==> config.mk <==
export PLATFORM = ihp-sg13g2
export DESIGN_NAME = multicycle_ctrl_flat
export DESIGN_NICKNAME = d
export VERILOG_FILES = /design/src/rtl/ctrl_pkg.sv /design/src/rtl/multicycle_ctrl_if.sv /design/src/rtl/op_decoder.sv /design/src/rtl/multicycle_ctrl.sv /design/src/flat_wrapper.sv
export SDC_FILE = /design/constraint.sdc
export NUM_CORES = 1
export LEC_CHECK = 0
export ABC_AREA = 1
export BUFFER_PORTS_ARGS = -buffer_cell sg13g2_buf_2
export CORE_AREA = 18 18 81 84
export CTS_CLUSTER_DIAMETER = 200
export DETAILED_ROUTE_END_ITERATION = 12
export DIE_AREA = 0 0 99 102
export PLACE_DENSITY = 0.57
export RECOVER_POWER = 100
export SYNTH_ARGS = -nofsm -noshare
export SYNTH_HDL_FRONTEND = slang
export SYNTH_SLANG_ARGS = --single-unit
==> constraint.sdc <==
create_clock -name clk -period 1.1 [get_ports clk]
set_clock_uncertainty 0.15 [all_clocks]
set_input_delay 0.22 -clock clk [delete_from_list [all_inputs] [get_ports clk]]
set_output_delay 0.22 -clock clk [all_outputs]
set_load 0.1 [all_outputs]
==> src/rtl/ctrl_pkg.sv <==
// Shared encodings for the multi-cycle control unit: opcodes, ALU and PC-source
// selections, FSM state codes and the instruction class used by the decoder.
package ctrl_pkg;

    localparam logic [3:0] OP_JAL  = 4'b0000;
    localparam logic [3:0] OP_JALR = 4'b0001;
    localparam logic [3:0] OP_BEQ  = 4'b0010;
    localparam logic [3:0] OP_BLE  = 4'b0011;
    localparam logic [3:0] OP_LB   = 4'b0100;
    localparam logic [3:0] OP_LW   = 4'b0101;
    localparam logic [3:0] OP_SB   = 4'b0110;
    localparam logic [3:0] OP_SW   = 4'b0111;
    localparam logic [3:0] OP_ADD  = 4'b1000;
    localparam logic [3:0] OP_SUB  = 4'b1001;
    localparam logic [3:0] OP_AND  = 4'b1010;
    localparam logic [3:0] OP_OR   = 4'b1011;
    localparam logic [3:0] OP_ADDI = 4'b1100;
    localparam logic [3:0] OP_SUBI = 4'b1101;
    localparam logic [3:0] OP_ANDI = 4'b1110;
    localparam logic [3:0] OP_ORI  = 4'b1111;

    localparam logic [2:0] ALU_ADD = 3'd0;
    localparam logic [2:0] ALU_SUB = 3'd1;
    localparam logic [2:0] ALU_AND = 3'd2;
    localparam logic [2:0] ALU_OR  = 3'd3;
    localparam logic [2:0] ALU_BEQ = 3'd4;
    localparam logic [2:0] ALU_BLE = 3'd5;

    localparam logic [1:0] PC_INC = 2'd0;  // PC+2
    localparam logic [1:0] PC_REL = 2'd1;  // PC+imm
    localparam logic [1:0] PC_REG = 2'd2;  // rs1+imm

    localparam logic [2:0] S_FETCH  = 3'd0;
    localparam logic [2:0] S_DECODE = 3'd1;
    localparam logic [2:0] S_EXEC   = 3'd2;
    localparam logic [2:0] S_MEM    = 3'd3;
    localparam logic [2:0] S_WB     = 3'd4;
    localparam logic [2:0] S_ERROR  = 3'd5;

    typedef enum logic [2:0] {
        CL_ALU,
        CL_BRANCH,
        CL_LOAD,
        CL_STORE,
        CL_JUMP
    } op_class_e;

endpackage

==> src/rtl/multicycle_ctrl_if.sv <==
// Control-unit bus: IR/ALU/memory inputs and the datapath control outputs.
// master = control unit, slave = datapath side.
interface multicycle_ctrl_if #(
    parameter int OP_W    = 4,
    parameter int ALUOP_W = 3
);
    logic [OP_W-1:0]    op;
    logic               zero;
    logic               mem_ready;
    logic               mreq;
    logic               ir_we;
    logic               pc_we;
    logic [1:0]         PCsrc;
    logic               m2reg;
    logic               wmem;
    logic               memc;
    logic               alucsrc;
    logic               wreg;
    logic               jal;
    logic [ALUOP_W-1:0] ALUOp;
    logic               instr_done;
    logic               err;

    modport master (
        input  op, zero, mem_ready,
        output mreq, ir_we, pc_we, PCsrc, m2reg, wmem, memc, alucsrc,
               wreg, jal, ALUOp, instr_done, err
    );

    modport slave (
        output op, zero, mem_ready,
        input  mreq, ir_we, pc_we, PCsrc, m2reg, wmem, memc, alucsrc,
               wreg, jal, ALUOp, instr_done, err
    );
endinterface

==> src/rtl/op_decoder.sv <==
// Combinational opcode decode: ALU operation, operand-B select, memory width
// and the instruction class that steers the FSM.
module op_decoder
    import ctrl_pkg::*;
#(
    parameter int OP_W    = 4,
    parameter int ALUOP_W = 3
) (
    input  logic [OP_W-1:0]    op_i,
    output logic [ALUOP_W-1:0] aluop_o,
    output logic               alucsrc_o,
    output logic               memc_o,
    output logic               jalr_o,
    output op_class_e          cls_o
);
    logic [3:0] opc;
    assign opc = 4'(op_i);

    always_comb begin
        aluop_o   = ALUOP_W'(ALU_ADD);
        alucsrc_o = 1'b0;
        memc_o    = 1'b0;
        jalr_o    = 1'b0;
        cls_o     = CL_ALU;
        case (opc)
            OP_JAL:  cls_o = CL_JUMP;
            OP_JALR: begin
                cls_o     = CL_JUMP;
                jalr_o    = 1'b1;
                alucsrc_o = 1'b1;
            end
            OP_BEQ: begin
                cls_o   = CL_BRANCH;
                aluop_o = ALUOP_W'(ALU_BEQ);
            end
            OP_BLE: begin
                cls_o   = CL_BRANCH;
                aluop_o = ALUOP_W'(ALU_BLE);
            end
            OP_LB: begin
                cls_o     = CL_LOAD;
                alucsrc_o = 1'b1;
            end
            OP_LW: begin
                cls_o     = CL_LOAD;
                alucsrc_o = 1'b1;
                memc_o    = 1'b1;
            end
            OP_SB: begin
                cls_o     = CL_STORE;
                alucsrc_o = 1'b1;
            end
            OP_SW: begin
                cls_o     = CL_STORE;
                alucsrc_o = 1'b1;
                memc_o    = 1'b1;
            end
            OP_ADD:  aluop_o = ALUOP_W'(ALU_ADD);
            OP_SUB:  aluop_o = ALUOP_W'(ALU_SUB);
            OP_AND:  aluop_o = ALUOP_W'(ALU_AND);
            OP_OR:   aluop_o = ALUOP_W'(ALU_OR);
            OP_ADDI: begin
                aluop_o   = ALUOP_W'(ALU_ADD);
                alucsrc_o = 1'b1;
            end
            OP_SUBI: begin
                aluop_o   = ALUOP_W'(ALU_SUB);
                alucsrc_o = 1'b1;
            end
            OP_ANDI: begin
                aluop_o   = ALUOP_W'(ALU_AND);
                alucsrc_o = 1'b1;
            end
            OP_ORI: begin
                aluop_o   = ALUOP_W'(ALU_OR);
                alucsrc_o = 1'b1;
            end
            default: ;
        endcase
    end
endmodule

==> src/rtl/multicycle_ctrl.sv <==
// Multi-cycle control FSM (FETCH/DECODE/EXEC/MEM/WB/ERROR) with a memory-ready
// timeout that parks the unit in a sticky ERROR state until reset.
module multicycle_ctrl
    import ctrl_pkg::*;
#(
    parameter int OP_W        = 4,
    parameter int ALUOP_W     = 3,
    parameter int MEM_TIMEOUT = 15,
    parameter int TO_W        = 4
) (
    input  logic                clk,
    input  logic                rst,
    multicycle_ctrl_if.master   bus
);
    logic [2:0]         state_q, state_d;
    logic [OP_W-1:0]    op_q;
    logic [TO_W-1:0]    cnt_q, cnt_d;

    logic [ALUOP_W-1:0] dec_aluop;
    logic               dec_alucsrc;
    logic               dec_memc;
    logic               dec_jalr;
    op_class_e          dec_cls;

    op_decoder #(
        .OP_W    (OP_W),
        .ALUOP_W (ALUOP_W)
    ) u_dec (
        .op_i      (op_q),
        .aluop_o   (dec_aluop),
        .alucsrc_o (dec_alucsrc),
        .memc_o    (dec_memc),
        .jalr_o    (dec_jalr),
        .cls_o     (dec_cls)
    );

    logic            mem_wait;
    logic [TO_W:0]   cnt_inc;
    logic            to_hit;

    // Timeout fires on the wait cycle that would bring the count to MEM_TIMEOUT;
    // a ready in that same cycle still wins because it is tested first below.
    assign mem_wait = ((state_q == S_FETCH) || (state_q == S_MEM)) && !bus.mem_ready;
    assign cnt_inc  = {1'b0, cnt_q} + 1'b1;
    assign to_hit   = (MEM_TIMEOUT != 0) && (cnt_inc == (TO_W + 1)'(MEM_TIMEOUT));

    always_comb begin
        state_d = state_q;
        case (state_q)
            S_FETCH: begin
                if (bus.mem_ready)  state_d = S_DECODE;
                else if (to_hit)    state_d = S_ERROR;
            end
            S_DECODE: state_d = S_EXEC;
            S_EXEC: begin
                if (dec_cls == CL_BRANCH)
                    state_d = S_FETCH;
                else if ((dec_cls == CL_LOAD) || (dec_cls == CL_STORE))
                    state_d = S_MEM;
                else
                    state_d = S_WB;
            end
            S_MEM: begin
                if (bus.mem_ready)  state_d = (dec_cls == CL_STORE) ? S_FETCH : S_WB;
                else if (to_hit)    state_d = S_ERROR;
            end
            S_WB:    state_d = S_FETCH;
            S_ERROR: state_d = S_ERROR;
            default: state_d = S_FETCH;
        endcase
    end

    always_comb begin
        if (state_d != state_q)
            cnt_d = '0;
        else if (mem_wait)
            cnt_d = cnt_q + 1'b1;
        else
            cnt_d = cnt_q;
    end

    always_ff @(posedge clk) begin
        if (rst) begin
            state_q <= S_FETCH;
            op_q    <= '0;
            cnt_q   <= '0;
        end else begin
            state_q <= state_d;
            cnt_q   <= cnt_d;
            if (state_q == S_DECODE)
                op_q <= bus.op;
        end
    end

    always_comb begin
        bus.mreq       = 1'b0;
        bus.ir_we      = 1'b0;
        bus.pc_we      = 1'b0;
        bus.PCsrc      = PC_INC;
        bus.m2reg      = 1'b0;
        bus.wmem       = 1'b0;
        bus.memc       = 1'b0;
        bus.alucsrc    = 1'b0;
        bus.wreg       = 1'b0;
        bus.jal        = 1'b0;
        bus.ALUOp      = '0;
        bus.instr_done = 1'b0;
        bus.err        = 1'b0;
        if (!rst) begin
            case (state_q)
                S_FETCH: begin
                    bus.mreq  = 1'b1;
                    bus.ir_we = bus.mem_ready;
                end
                S_EXEC: begin
                    bus.ALUOp   = dec_aluop;
                    bus.alucsrc = dec_alucsrc;
                    bus.memc    = dec_memc;
                    if (dec_cls == CL_BRANCH) begin
                        bus.pc_we      = 1'b1;
                        bus.instr_done = 1'b1;
                        bus.PCsrc      = bus.zero ? PC_INC : PC_REL;
                    end
                end
                S_MEM: begin
                    bus.mreq    = 1'b1;
                    bus.ALUOp   = dec_aluop;
                    bus.alucsrc = dec_alucsrc;
                    bus.memc    = dec_memc;
                    if (dec_cls == CL_STORE) begin
                        bus.wmem       = 1'b1;
                        bus.pc_we      = bus.mem_ready;
                        bus.instr_done = bus.mem_ready;
                    end
                end
                S_WB: begin
                    bus.ALUOp      = dec_aluop;
                    bus.alucsrc    = dec_alucsrc;
                    bus.memc       = dec_memc;
                    bus.wreg       = 1'b1;
                    bus.pc_we      = 1'b1;
                    bus.instr_done = 1'b1;
                    bus.m2reg      = (dec_cls == CL_LOAD);
                    if (dec_cls == CL_JUMP) begin
                        bus.jal   = 1'b1;
                        bus.PCsrc = dec_jalr ? PC_REG : PC_REL;
                    end
                end
                S_ERROR: bus.err = 1'b1;
                default: ;
            endcase
        end
    end
endmodule

==> src/flat_wrapper.sv <==
// flat-port wrapper written by rule: the top's interface ports become plain ports
module multicycle_ctrl_flat import ctrl_pkg::*;
#(
    parameter int OP_W        = 4,
    parameter int ALUOP_W     = 3,
    parameter int MEM_TIMEOUT = 15,
    parameter int TO_W        = 4
)
  (clk, rst, bus_op, bus_zero, bus_mem_ready, bus_mreq, bus_ir_we, bus_pc_we, bus_PCsrc, bus_m2reg, bus_wmem, bus_memc, bus_alucsrc, bus_wreg, bus_jal, bus_ALUOp, bus_instr_done, bus_err);
  multicycle_ctrl_if #(.OP_W(OP_W), .ALUOP_W(ALUOP_W)) bus_i ();
  input  logic clk;
  input  logic rst;
  input wire logic [$bits(bus_i.op)-1:0] bus_op;
  input wire logic [$bits(bus_i.zero)-1:0] bus_zero;
  input wire logic [$bits(bus_i.mem_ready)-1:0] bus_mem_ready;
  output wire logic [$bits(bus_i.mreq)-1:0] bus_mreq;
  output wire logic [$bits(bus_i.ir_we)-1:0] bus_ir_we;
  output wire logic [$bits(bus_i.pc_we)-1:0] bus_pc_we;
  output wire logic [$bits(bus_i.PCsrc)-1:0] bus_PCsrc;
  output wire logic [$bits(bus_i.m2reg)-1:0] bus_m2reg;
  output wire logic [$bits(bus_i.wmem)-1:0] bus_wmem;
  output wire logic [$bits(bus_i.memc)-1:0] bus_memc;
  output wire logic [$bits(bus_i.alucsrc)-1:0] bus_alucsrc;
  output wire logic [$bits(bus_i.wreg)-1:0] bus_wreg;
  output wire logic [$bits(bus_i.jal)-1:0] bus_jal;
  output wire logic [$bits(bus_i.ALUOp)-1:0] bus_ALUOp;
  output wire logic [$bits(bus_i.instr_done)-1:0] bus_instr_done;
  output wire logic [$bits(bus_i.err)-1:0] bus_err;
  assign bus_i.op = bus_op;
  assign bus_i.zero = bus_zero;
  assign bus_i.mem_ready = bus_mem_ready;
  assign bus_mreq = bus_i.mreq;
  assign bus_ir_we = bus_i.ir_we;
  assign bus_pc_we = bus_i.pc_we;
  assign bus_PCsrc = bus_i.PCsrc;
  assign bus_m2reg = bus_i.m2reg;
  assign bus_wmem = bus_i.wmem;
  assign bus_memc = bus_i.memc;
  assign bus_alucsrc = bus_i.alucsrc;
  assign bus_wreg = bus_i.wreg;
  assign bus_jal = bus_i.jal;
  assign bus_ALUOp = bus_i.ALUOp;
  assign bus_instr_done = bus_i.instr_done;
  assign bus_err = bus_i.err;
  multicycle_ctrl #(.OP_W(OP_W), .ALUOP_W(ALUOP_W), .MEM_TIMEOUT(MEM_TIMEOUT), .TO_W(TO_W)) u_core (.clk(clk), .rst(rst), .bus(bus_i));
endmodule
==> metrics, run 1 <==
DRC violations left 0; most frequent cells in the layout sg13g2_buf_1 (41), sg13g2_buf_2 (27), sg13g2_buf_16 (17), sg13g2_inv_1 (13), sg13g2_nand3_1 (12); worst-path maximum fanout 4; deepest level of the CTS H-tree 1; Antenna Nets Post-Route 0; fin crit share 1.35; DRC marker count from the first detailed-route iteration between 50 and 60; sequential element share of the synthesized area 0.372; number of max-slew violations in the final report 0; maximum number of pins on one net before global-route repair 9; average size of a mapped cell approximately 12 sq um; shortest period the worst path allows 1.48 ns; Port Buffer Count 23; number of antenna cells inserted 0; critical path's most frequent cell sg13g2_nand3_1; biggest cell delay along the critical path ~0.23 ns; crit path DAT approximately 1.1 ns; detailed-route wire length per cell 20.2 um; total iterations of the first detailed-routing run 4; outcome finished with violations; initial antenna violation count 0; number of global-route vias before repair approximately 1.1k; total via count in the routed design between 1k and 1.5k; global placer's final weighted congestion around 0.44; type of the worst setup path flop to output pin; CTS Root Buffer Type sg13g2_buf_2; TritonCTS Sinks 11; count of distinct cell types in the synthesized netlist 21; Nets 225; Power per Cell Area 485 nW/um^2; launch instance of the worst register-to-register path u_core.state_q[2]; aggregate global-route resource usage 0.0610; leakage power approximately 100 nW; number of primary I/O pins 24; achievable frequency between 600 and 700 MHz; max_cap viols 0; global-route wire length before repair approximately 6700 um; flop-to-flop setup slack -0.38 ns; count of inserted tapcells 0; count of buffer and inverter cells on the critical path 4; hold_sp bus_op[1]; number of cells on the critical path 8; routed via count divided by cell count 4.96; area enclosed by the die boundary 10100 sq um; Netlist Area Pre-Place between 1000 and 1500 sq um; worst slew margin relative to its limit 0.915; Die Span Y between 100 and 150 um; number of clock buffers inserted by TritonCTS 3; startpoint of the worst setup timing path u_core.state_q[2]; number of buffers between clock root and the deepest sink 2; pins over their fanout limit 0; worst flop-to-flop path endpoint u_core.cnt_q[1]; CORE AREA around 4000 sq um; post-synthesis instance total about 120; WL final between 4000 and 5000 um; Min Hold Slack about 0.11 ns; portion of synthesized cell area occupied by the leading cell type 0.372; leading cell type in the layout, fill and taps excluded sg13g2_buf_1; number of warnings printed during yosys synthesis 1; violated checks setup timing; area overhead of the layout relative to synthesis 112%; Setup TNS Final -6.86 ns; total count of hold-check failures in the final report 0; slew at the pin with the worst max-slew slack between 0.2 and 0.25 ns; setup repair after global routing missed its margin yes; top cells by area in the synthesized netlist sg13g2_dfrbpq_1 (37%), sg13g2_nor2_1 (8.5%), sg13g2_a21oi_1 (8.1%), sg13g2_nand3_1 (7.5%), sg13g2_nand2_1 (6.5%); clock tree from TritonCTS done; critical path launch point type flop; Critical-path top delay cell sg13g2_dfrbpq_2; site row count 17; kind of cell adding the most delay to the critical path simple AND/OR/NAND/NOR gates; insertion delay to the later sink of the worst-skew pair between 0.15 and 0.2 ns; fraction of layout cells with a size suffix above 1 0.426; Final Setup Violations 24; flops & latches, synth 11; data required time at the worst endpoint about 0.73 ns; reg2reg path depth 12; nature of the critical path endpoint output pin; worst hold path cell count 3; Initial Util 0.361; library cell with the largest summed area after synthesis sg13g2_dfrbpq_1; x dimension of the die about 99 um; number of non-filler instances in the completed layout roughly 220; CP endpoint bus_pc_we; GRT Residual Overflow 0; Reg clk slew, reported paths ~0.070 ns; final HPWL from detailed placement roughly 3200 um; worst setup slack after layout -0.385 ns; utilization after layout 0.766; instance count after placement with tap cells included about 200; Cell Chain, Critical Path buf_8 > inv_8 > nand3_1 > nor3_2 > nand2_1 > nand3_1 > buf_4 > buf_16; worst min-delay path class input pin to flop; largest vdd supply drop approximately 5.4 mV
-- synth_stat cells --
master and n:
sg13g2_a21oi_1 13, sg13g2_a21oi_2 1, sg13g2_and2_1 1, sg13g2_buf_1 1
sg13g2_buf_8 1, sg13g2_dfrbpq_1 11, sg13g2_inv_1 15, sg13g2_inv_2 1
sg13g2_inv_8 1, sg13g2_nand2_1 13, sg13g2_nand2_2 5, sg13g2_nand2b_1 1
sg13g2_nand3_1 12, sg13g2_nor2_1 17, sg13g2_nor2b_1 5, sg13g2_nor2b_2 2
sg13g2_nor3_1 8, sg13g2_o21ai_1 5, sg13g2_tiehi 1, sg13g2_xnor2_1 2
sg13g2_xor2_1 1
-- sequential cells by signal (all words and copies together) (netlist names) --
signal          flops
u_core.cnt_q        4
u_core.state_q      3
u_core.op_q         4
-- worst register-to-register path, stage delays in order (launching register included) --
cell and delay, ns:
sg13g2_dfrbpq_2 0.23, sg13g2_buf_8 0.09, sg13g2_inv_8 0.02, sg13g2_nand3_1 0.12
sg13g2_buf_1 0.10, sg13g2_buf_2 0.08, sg13g2_buf_8 0.08, sg13g2_nand2_2 0.04
sg13g2_nand2_2 0.06, sg13g2_nor2b_2 0.09, sg13g2_buf_1 0.10, sg13g2_xor2_1 0.10
sg13g2_nor2b_1 0.10
-- timing repair --
item,CTS,global route
hold buffers,0,0
cloned,0,0
resized for setup,27,17
setup buffers,17,8
pin swaps,12,10
endpoints found under the setup margin,27,27
-- worst min-delay path by stage --
stage	endpoint	slack [ns]
2_1_floorplan	u_core.op_q[0]	0.15
3_3_place_gp	u_core.cnt_q[2]	0.18
3_5_place_dp	u_core.cnt_q[2]	0.20
4_1_cts	u_core.op_q[3]	0.10
5_1_grt	u_core.op_q[1]	0.1
6_report	u_core.op_q[1]	0.11
-- power breakdown --
| part | internal (mW) | switching [mW] | total [mW] |
|---|---|---|---|
| registers | 0.608 | 0.0351 | 0.643 |
| logic | 0.337 | 0.365 | 0.702 |
| clock network | 0.0574 | 0.0863 | 0.144 |
-- metrics by stage --
step | setup WS, ns | instance area [sq um] | power, mW
floorplan | -0.998 | 1620 | 0.948
global placement | -0.196 | 2740 | 1.20
detailed placement | -0.216 | 2740 | 1.22
CTS | -0.354 | 2960 | 1.43
global route | -0.488 | 3070 | 1.57
finish | -0.385 | 3070 | 1.49
-- layout make-up --
| type | count | area, sq um |
|---|---|---|
| fill | 164 | 938 |
| clock buffer | 3 | 27.2 |
| timing repair buffer | 87 | 1400 |
| inverter | 17 | 127 |
| tie | 11 | 79.8 |
| clock inverter | 1 | 5.44 |
| sequential | 11 | 546 |
| multi-input combinational | 86 | 891 |
-- cells by family after synthesis --
group | Yosys count | synth area share
AO/OA/AOI/OAI | 19 | 0.123
XOR/XNOR | 3 | 0.0301
buffers and inverters | 19 | 0.0952
flip-flops | 11 | 0.372
other | 1 | 0.00501
AND/OR/NAND/NOR | 64 | 0.375
-- per-layer routing --
layer,track usage,vias to the layer above,wire length (um),share of wire
Metal4,0.00893,0,300,0.069
Metal2,0.170,458,2540,0.58
Metal5,0,-,0,0
Metal3,0.0758,39,1520,0.35
Metal1,-,575,-,-
No activity file was read; power rests on OpenSTA's default activity.
==> inputs of run 2 (changes only) <==
--- a/config.mk
+++ b/config.mk
@@ -5,13 +5,12 @@
 export SDC_FILE = /design/constraint.sdc
 export NUM_CORES = 1
 export LEC_CHECK = 0
-export ABC_AREA = 1
 export BUFFER_PORTS_ARGS = -buffer_cell sg13g2_buf_2
 export CORE_AREA = 18 18 81 84
 export CTS_CLUSTER_DIAMETER = 200
 export DETAILED_ROUTE_END_ITERATION = 12
 export DIE_AREA = 0 0 99 102
-export PLACE_DENSITY = 0.57
+export PLACE_DENSITY = 0.58
 export RECOVER_POWER = 100
 export SYNTH_ARGS = -nofsm -noshare
 export SYNTH_HDL_FRONTEND = slang
==> run 2 against run 1 <==
The flow still finishes with violations (setup timing). Final cell count down 12%. Combinational power down 56%. Critical path depth down 2. Critical endpoint is now bus_PCsrc[0]. Routed wire length grew 0.67%. Clock power up 4%. Highest routed layer unchanged.
==> metrics, run 2 <==
crit path DAT 1.10 ns (about the same); global placer's final weighted congestion 0.451 (+3.5%); kind of cell adding the most delay to the critical path simple AND/OR/NAND/NOR gates; leading cell type in the layout, fill and taps excluded sg13g2_buf_1; insertion delay to the later sink of the worst-skew pair 0.18 ns (about the same); Reg clk slew, reported paths 0.08 ns (about the same); flops & latches, synth 11 (unchanged); initial antenna violation count 0 (unchanged); Primary FF master, synth sg13g2_dfrbpq_1; FILL cells 146 (-11%); number of primary I/O pins 24 (unchanged); nature of the critical path endpoint output pin; achievable frequency 681 MHz (+1.1%); biggest cell delay along the critical path 0.22 ns (about the same); top cell types by occurrence after synthesis sg13g2_nor2_1 (13), sg13g2_dfrbpq_1 (11), sg13g2_inv_1 (9); fin crit share 1.34 (-0.0141); most numerous cell in the Yosys netlist sg13g2_nor2_1; final HPWL from detailed placement 3000 um (-7.5%); worst setup slack after layout -0.369 ns (+0.0155 ns); TritonCTS Sinks 11 (unchanged); number of antenna cells inserted 0 (unchanged); number of global-route vias before repair 996 (-5.6%); Initial Util 0.370 (+0.00860); Final Setup Violations 25 (+4.2%); fraction of layout cells with a size suffix above 1 0.400 (-0.0259); launch instance of the worst register-to-register path u_core.state_q[0]; reg2reg path depth 8 (-4); top cells by area in the synthesized netlist sg13g2_dfrbpq_1 (36%), sg13g2_nor2_1 (6.4%), sg13g2_mux2_1 (4.9%), sg13g2_a21oi_1 (4.3%), sg13g2_and2_1 (4.3%); data required time at the worst endpoint 0.73 ns (about the same); Cell Chain, Critical Path nor2_2 > nand4_1 > buf_2 > nor4_1 > a21o_2 > buf_16; CORE AREA 4010 sq um (unchanged); number of clock buffers inserted by TritonCTS 3 (unchanged); Power per Cell Area 341 nW/um^2 (-30%); GRT Residual Overflow 0 (unchanged); worst-path maximum fanout 3 (-1); slew at the pin with the worst max-slew slack 0.245 ns (+0.0323 ns); worst min-delay path class input pin to flop; count of buffer and inverter cells on the critical path 2 (-2); total chip power 1.03 mW (-31%); number of warnings printed during yosys synthesis 1 (unchanged); clock tree from TritonCTS done; library cell with the largest summed area after synthesis sg13g2_dfrbpq_1; deepest level of the CTS H-tree 1 (unchanged); critical path launch point type flop; portion of synthesized cell area occupied by the leading cell type 0.364 (-0.00864); setup repair after global routing missed its margin yes; Min Hold Slack 0.157 ns (+0.0502 ns); aggregate global-route resource usage 0.0567 (-0.00428); pins over their fanout limit 0 (unchanged); number of max-slew violations in the final report 0 (unchanged); total count of hold-check failures in the final report 0 (unchanged); Die Span Y 102 um (unchanged); max_cap viols 0 (unchanged); total via count in the routed design 1052 (-1.9%); Post-Place Setup Slack -0.217 ns (-0.000949 ns); sequential element share of the synthesized area 0.364 (-0.00864); count of distinct cell types in the synthesized netlist 33 (+57%); count of inserted tapcells 0 (unchanged); most frequent cells in the layout sg13g2_buf_1 (30), sg13g2_buf_2 (23), sg13g2_buf_16 (18), sg13g2_tiehi (11); area overhead of the layout relative to synthesis 103%; WL final 4390 um (+0.67%); shortest period the worst path allows 1.47 ns (-0.0155 ns); flop-to-flop setup slack -0.18 ns (+0.20 ns); Port Buffer Count 23 (unchanged); Critical-path top delay cell sg13g2_dfrbpq_2; number of cells on the critical path 6 (-2); post-synthesis instance total 105 (-10%); CTS Root Buffer Type sg13g2_buf_2; average size of a mapped cell 14.1 sq um (+14%); largest vdd supply drop 4.48 mV (-16%); global-route wire length before repair 6340 um (-5.8%); outcome finished with violations; final cell area excluding filler cells 3010 sq um (-2.1%); Placement Cell Area 2600 sq um (-5.2%); leakage power 108 nW (+8.2%); detailed-route wire length per cell 23.1 um (+14%); site row count 17 (unchanged); total iterations of the first detailed-routing run 4 (unchanged); hold buffers post-CTS 0 (unchanged); Antenna Nets Post-Route 0 (unchanged); registers with the highest flip-flop counts u_core.cnt_q: 4 flops, u_core.op_q: 4 flops, u_core.state_q: 3 flops; total area of multi-input combinational cells 898 sq um (+0.81%); x dimension of the die 99 um (unchanged); violated checks setup timing; area enclosed by the die boundary 10100 sq um (unchanged); startpoint of the worst setup timing path u_core.state_q[2]; CP endpoint bus_PCsrc[0]; number of buffers between clock root and the deepest sink 2 (unchanged); Netlist Area Pre-Place 1480 sq um (+2.4%); DRC violations left 0 (unchanged); type of the worst setup path flop to output pin; worst slew margin relative to its limit 0.902 (-0.0129); DRC marker count from the first detailed-route iteration 102 (+92%); worst flop-to-flop path endpoint u_core.cnt_q[2]; Nets 199 (-12%); total area of sequential cells 546 sq um (unchanged); maximum number of pins on one net before global-route repair 7 (-2); routed via count divided by cell count 5.54 (+12%)
## run 2: cells by family (layout without fill, tap and decap cells)
logic type	after synthesis	count (layout)	synth area share
simple gates	51	51	0.326
compound gates	20	20	0.138
buf+inv	13	88	0.0698
flops	11	11	0.364
xor+xnor	5	5	0.0490
mux	4	4	0.0490
other cells	1	11	0.00490
## run 2: power by group
part | internal [mW] | switching [mW]
logic | 0.161 | 0.147
clock network | 0.0575 | 0.0922
registers | 0.559 | 0.0100
total | 0.777 | 0.249
## run 2: layer usage
layer / vias to the layer above / wire (um) / GRT usage
Metal5: - / 0 / 0
Metal4: 0 / 320 / 0.00141
Metal3: 58 / 1710 / 0.0788
Metal2: 468 / 2350 / 0.155
Metal1: 526 / - / -
## run 2: what timing repair did
action | CTS | global route
resized for setup | 25 | 17
setup endpoints to repair | 25 | 26
pin swaps | 20 | 12
gates cloned | 0 | 0
setup buffers | 8 | 11
## run 2: tightest hold or removal path, cell delays in order
cell	delay, ns
sg13g2_buf_2	0.06
sg13g2_mux2_1	0.11
sg13g2_and2_1	0.07
## run 2: how the worst min path moves through the flow
| stage | start | endpoint | slack (ns) | cells after the start |
|---|---|---|---|---|
| after floorplan | u_core.cnt_q[3] | u_core.cnt_q[3] | 0.16 | 2 |
| after global placement | u_core.cnt_q[3] | u_core.cnt_q[3] | 0.18 | 2 |
| after detailed placement | u_core.cnt_q[1] | u_core.cnt_q[1] | 0.19 | 2 |
| after CTS | bus_op[2] | u_core.op_q[2] | 0.15 | 3 |
| after global routing | bus_op[1] | u_core.op_q[1] | 0.15 | 3 |
| final | bus_op[1] | u_core.op_q[1] | 0.16 | 3 |
## run 2: through the flow
stage | util | setup TNS (ns) | instances
detailed placement | 0.648 | -3.47 | 169
CTS | 0.700 | -4.93 | 180
global route | 0.750 | -7.86 | 190
finish | 0.750 | -5.79 | 190
floorplan | - | -6.13 | 115
global placement | 0.648 | -3.05 | 169
## run 2: final cells by class
cell class | instances | area share
repair buffers | 75 | 0.459
multi-input cells | 80 | 0.299
flip-flops and latches | 11 | 0.182
tie cells | 11 | 0.0265
inverters | 9 | 0.0235
clock buffers | 3 | 0.00905
clock inverters | 1 | 0.00181
==> inputs of run 3 (changes only) <==
--- a/config.mk
+++ b/config.mk
@@ -10,7 +10,8 @@
 export CTS_CLUSTER_DIAMETER = 200
 export DETAILED_ROUTE_END_ITERATION = 12
 export DIE_AREA = 0 0 99 102
-export PLACE_DENSITY = 0.58
+export HOLD_SLACK_MARGIN = 0.05
+export PLACE_DENSITY = 0.56
 export RECOVER_POWER = 100
 export SYNTH_ARGS = -nofsm -noshare
 export SYNTH_HDL_FRONTEND = slang
==> constraint.sdc (replaced) <==
create_clock -name clk -period 1.7 [get_ports clk]
set_clock_uncertainty 0.15 [all_clocks]
set_input_delay 0.34 -clock clk [delete_from_list [all_inputs] [get_ports clk]]
set_output_delay 0.34 -clock clk [all_outputs]
set_load 0.1 [all_outputs]
==> run 3 against run 2 <==
The flow now finishes without violations. Final cell count is 23% lower. Die area unchanged. Worst setup slack better by 0.47 ns. Power down 44%. Register-to-register slack improved by 0.47 ns. First-iteration DRC count is 76% lower. Core utilization decreased by 28 points. Critical path type unchanged. Largest cell class is now multi-input gates. Highest routed layer unchanged.
==> metrics, run 3 (same netlist as run 2, synthesis figures left out) <==
Post-Place Setup Slack 0.0977 ns (+0.315 ns); WL final 3010 um (-31%); utilization after layout 0.472 (-0.278); Critical-path top delay cell sg13g2_dfrbpq_1; count of buffer and inverter cells on the critical path 2 (unchanged); sum of Metal4 wire segment lengths after detailed routing 17 um (-95%); Nets 155 (-22%); number of global-route vias before repair 823 (-17%); worst slew margin relative to its limit 0.830 (-0.0723); most frequent cells in the layout sg13g2_buf_2 (20), sg13g2_dfrbpq_1 (11), sg13g2_tiehi (11), sg13g2_inv_1 (10), sg13g2_nor2_1 (10); global-route wire length before repair 4830 um (-24%); slew at the pin with the worst max-slew slack 0.427 ns (+0.181 ns); max_cap viols 0 (unchanged); data required time at the worst endpoint 1.21 ns (+0.48 ns); worst min-delay path class flop to flop; routed via count divided by cell count 5.60 (+1.2%); initial antenna violation count 0 (unchanged); area overhead of the layout relative to synthesis 27.7%; final HPWL from detailed placement 2440 um (-19%); leakage power 140 nW (+30%); number of max-slew violations in the final report 0 (unchanged); detailed-route wire length per cell 20.6 um (-11%); Final Setup Violations 0 (-100%); number of buffers between clock root and the deepest sink 2 (unchanged); Reg clk slew, reported paths 0.07 ns (about the same); kind of cell adding the most delay to the critical path buffers and inverters; Power per Cell Area 302 nW/um^2 (-11%); Initial Util 0.370 (unchanged); Antenna Nets Post-Route 0 (unchanged); hold buffers post-CTS 0 (unchanged); achievable frequency 627 MHz; clock tree from TritonCTS done; site row count 17 (unchanged); x dimension of the die 99 um (unchanged); insertion delay to the later sink of the worst-skew pair 0.17 ns (about the same); total Metal3 wirelength after detailed routing 1350 um (-21%); crit path DAT 1.11 ns (about the same); CTS Root Buffer Type sg13g2_buf_2; critical path launch point type flop; number of primary I/O pins 24 (unchanged); total count of hold-check failures in the final report 0 (unchanged); number of antenna cells inserted 0 (unchanged); DRC marker count from the first detailed-route iteration 24 (-76%); DRC violations left 0 (unchanged); Port Buffer Count 23 (unchanged); registers with the highest flip-flop counts u_core.cnt_q: 4 flops, u_core.op_q: 4 flops, u_core.state_q: 3 flops; leading cell type in the layout, fill and taps excluded sg13g2_buf_2; Die Span Y 102 um (unchanged); total iterations of the first detailed-routing run 4 (unchanged); CORE AREA 4010 sq um (unchanged); biggest cell delay along the critical path 0.26 ns (+0.04 ns); maximum number of pins on one net before global-route repair 9 (+2); pins over their fanout limit 0 (unchanged); aggregate global-route resource usage 0.0436 (-0.0131); largest vdd supply drop 1.63 mV (-64%); Cell Chain, Critical Path buf_1 > xnor2_1 > and2_1 > buf_4; Metal2 Wirelength 1640 um (-30%); outcome finished clean; shortest period the worst path allows 1.60 ns; type of the worst setup path flop to output pin; FILL cells 251 (+72%); fraction of layout cells with a size suffix above 1 0.260 (-0.140); area enclosed by the die boundary 10100 sq um (unchanged); nature of the critical path endpoint output pin; fin crit share 0.939; count of inserted tapcells 0 (unchanged); worst setup slack after layout 0.104 ns (+0.474 ns); global placer's final weighted congestion 0.452 (+0.24%); total via count in the routed design 818 (-22%); TritonCTS Sinks 11 (unchanged); worst-path maximum fanout 6 (+3); GRT Residual Overflow 0 (unchanged); number of clock buffers inserted by TritonCTS 3 (unchanged); deepest level of the CTS H-tree 1 (unchanged)
[run 3: per-layer routing]
metal   share of wire  track usage
Metal2           0.55        0.110
Metal4         0.0056            0
Metal5              0            0
Metal3           0.45       0.0680
[run 3: layout make-up]
cell class              instances  area (sq um)  area share
clock inverters                 1          5.44     0.00288
clock buffers                   3          27.2      0.0144
flip-flops and latches         11           539       0.285
tie cells                      11          79.8      0.0422
inverters                       9          49.0      0.0259
multi-input cells              80           851       0.450
repair buffers                 31           341       0.180
[run 3: worst register-to-register path, stage delays in order, from the launching register on]
cell             delay [ns]
sg13g2_dfrbpq_1        0.26
sg13g2_buf_1           0.15
sg13g2_inv_1           0.12
sg13g2_nor3_1          0.31
sg13g2_mux2_1          0.23
sg13g2_and2_1          0.08
[run 3: repair_timing]
action	in CTS	in global routing
resized for setup	0	9
setup endpoints to repair	0	7
setup buffers	0	2
[run 3: stage by stage]
step	power, mW	instance area (sq um)	setup TNS, ns	hold WS, ns	cells
2_1_floorplan	0.459	1600	-2.09	0.157	115
3_3_place_gp	0.482	1830	0	0.180	140
3_5_place_dp	0.482	1830	0	0.175	140
4_1_cts	0.575	1860	0	0.200	144
5_1_grt	0.598	1890	-0.000333	0.219	146
6_report	0.572	1890	0	0.194	146
[run 3: final timing paths]
| kind | start | to | slack [ns] | cells past startpoint |
|---|---|---|---|---|
| worst min-delay path | u_core.cnt_q[3] | u_core.cnt_q[3] | 0.19 | 2 |
| worst max register to register | u_core.state_q[0] | u_core.op_q[3] | 0.29 | 5 |
| worst min register to register | u_core.cnt_q[3] | u_core.cnt_q[3] | 0.19 | 2 |
| worst max-delay path | u_core.state_q[1] | bus_mreq | 0.10 | 4 |
[run 3: power breakdown]
part	switching, mW	total (mW)	internal, mW
Combinational	0.0670	0.107	0.0397
Sequential	0.0102	0.370	0.360
Clock	0.0579	0.0952	0.0372
Total	0.135	0.572	0.437
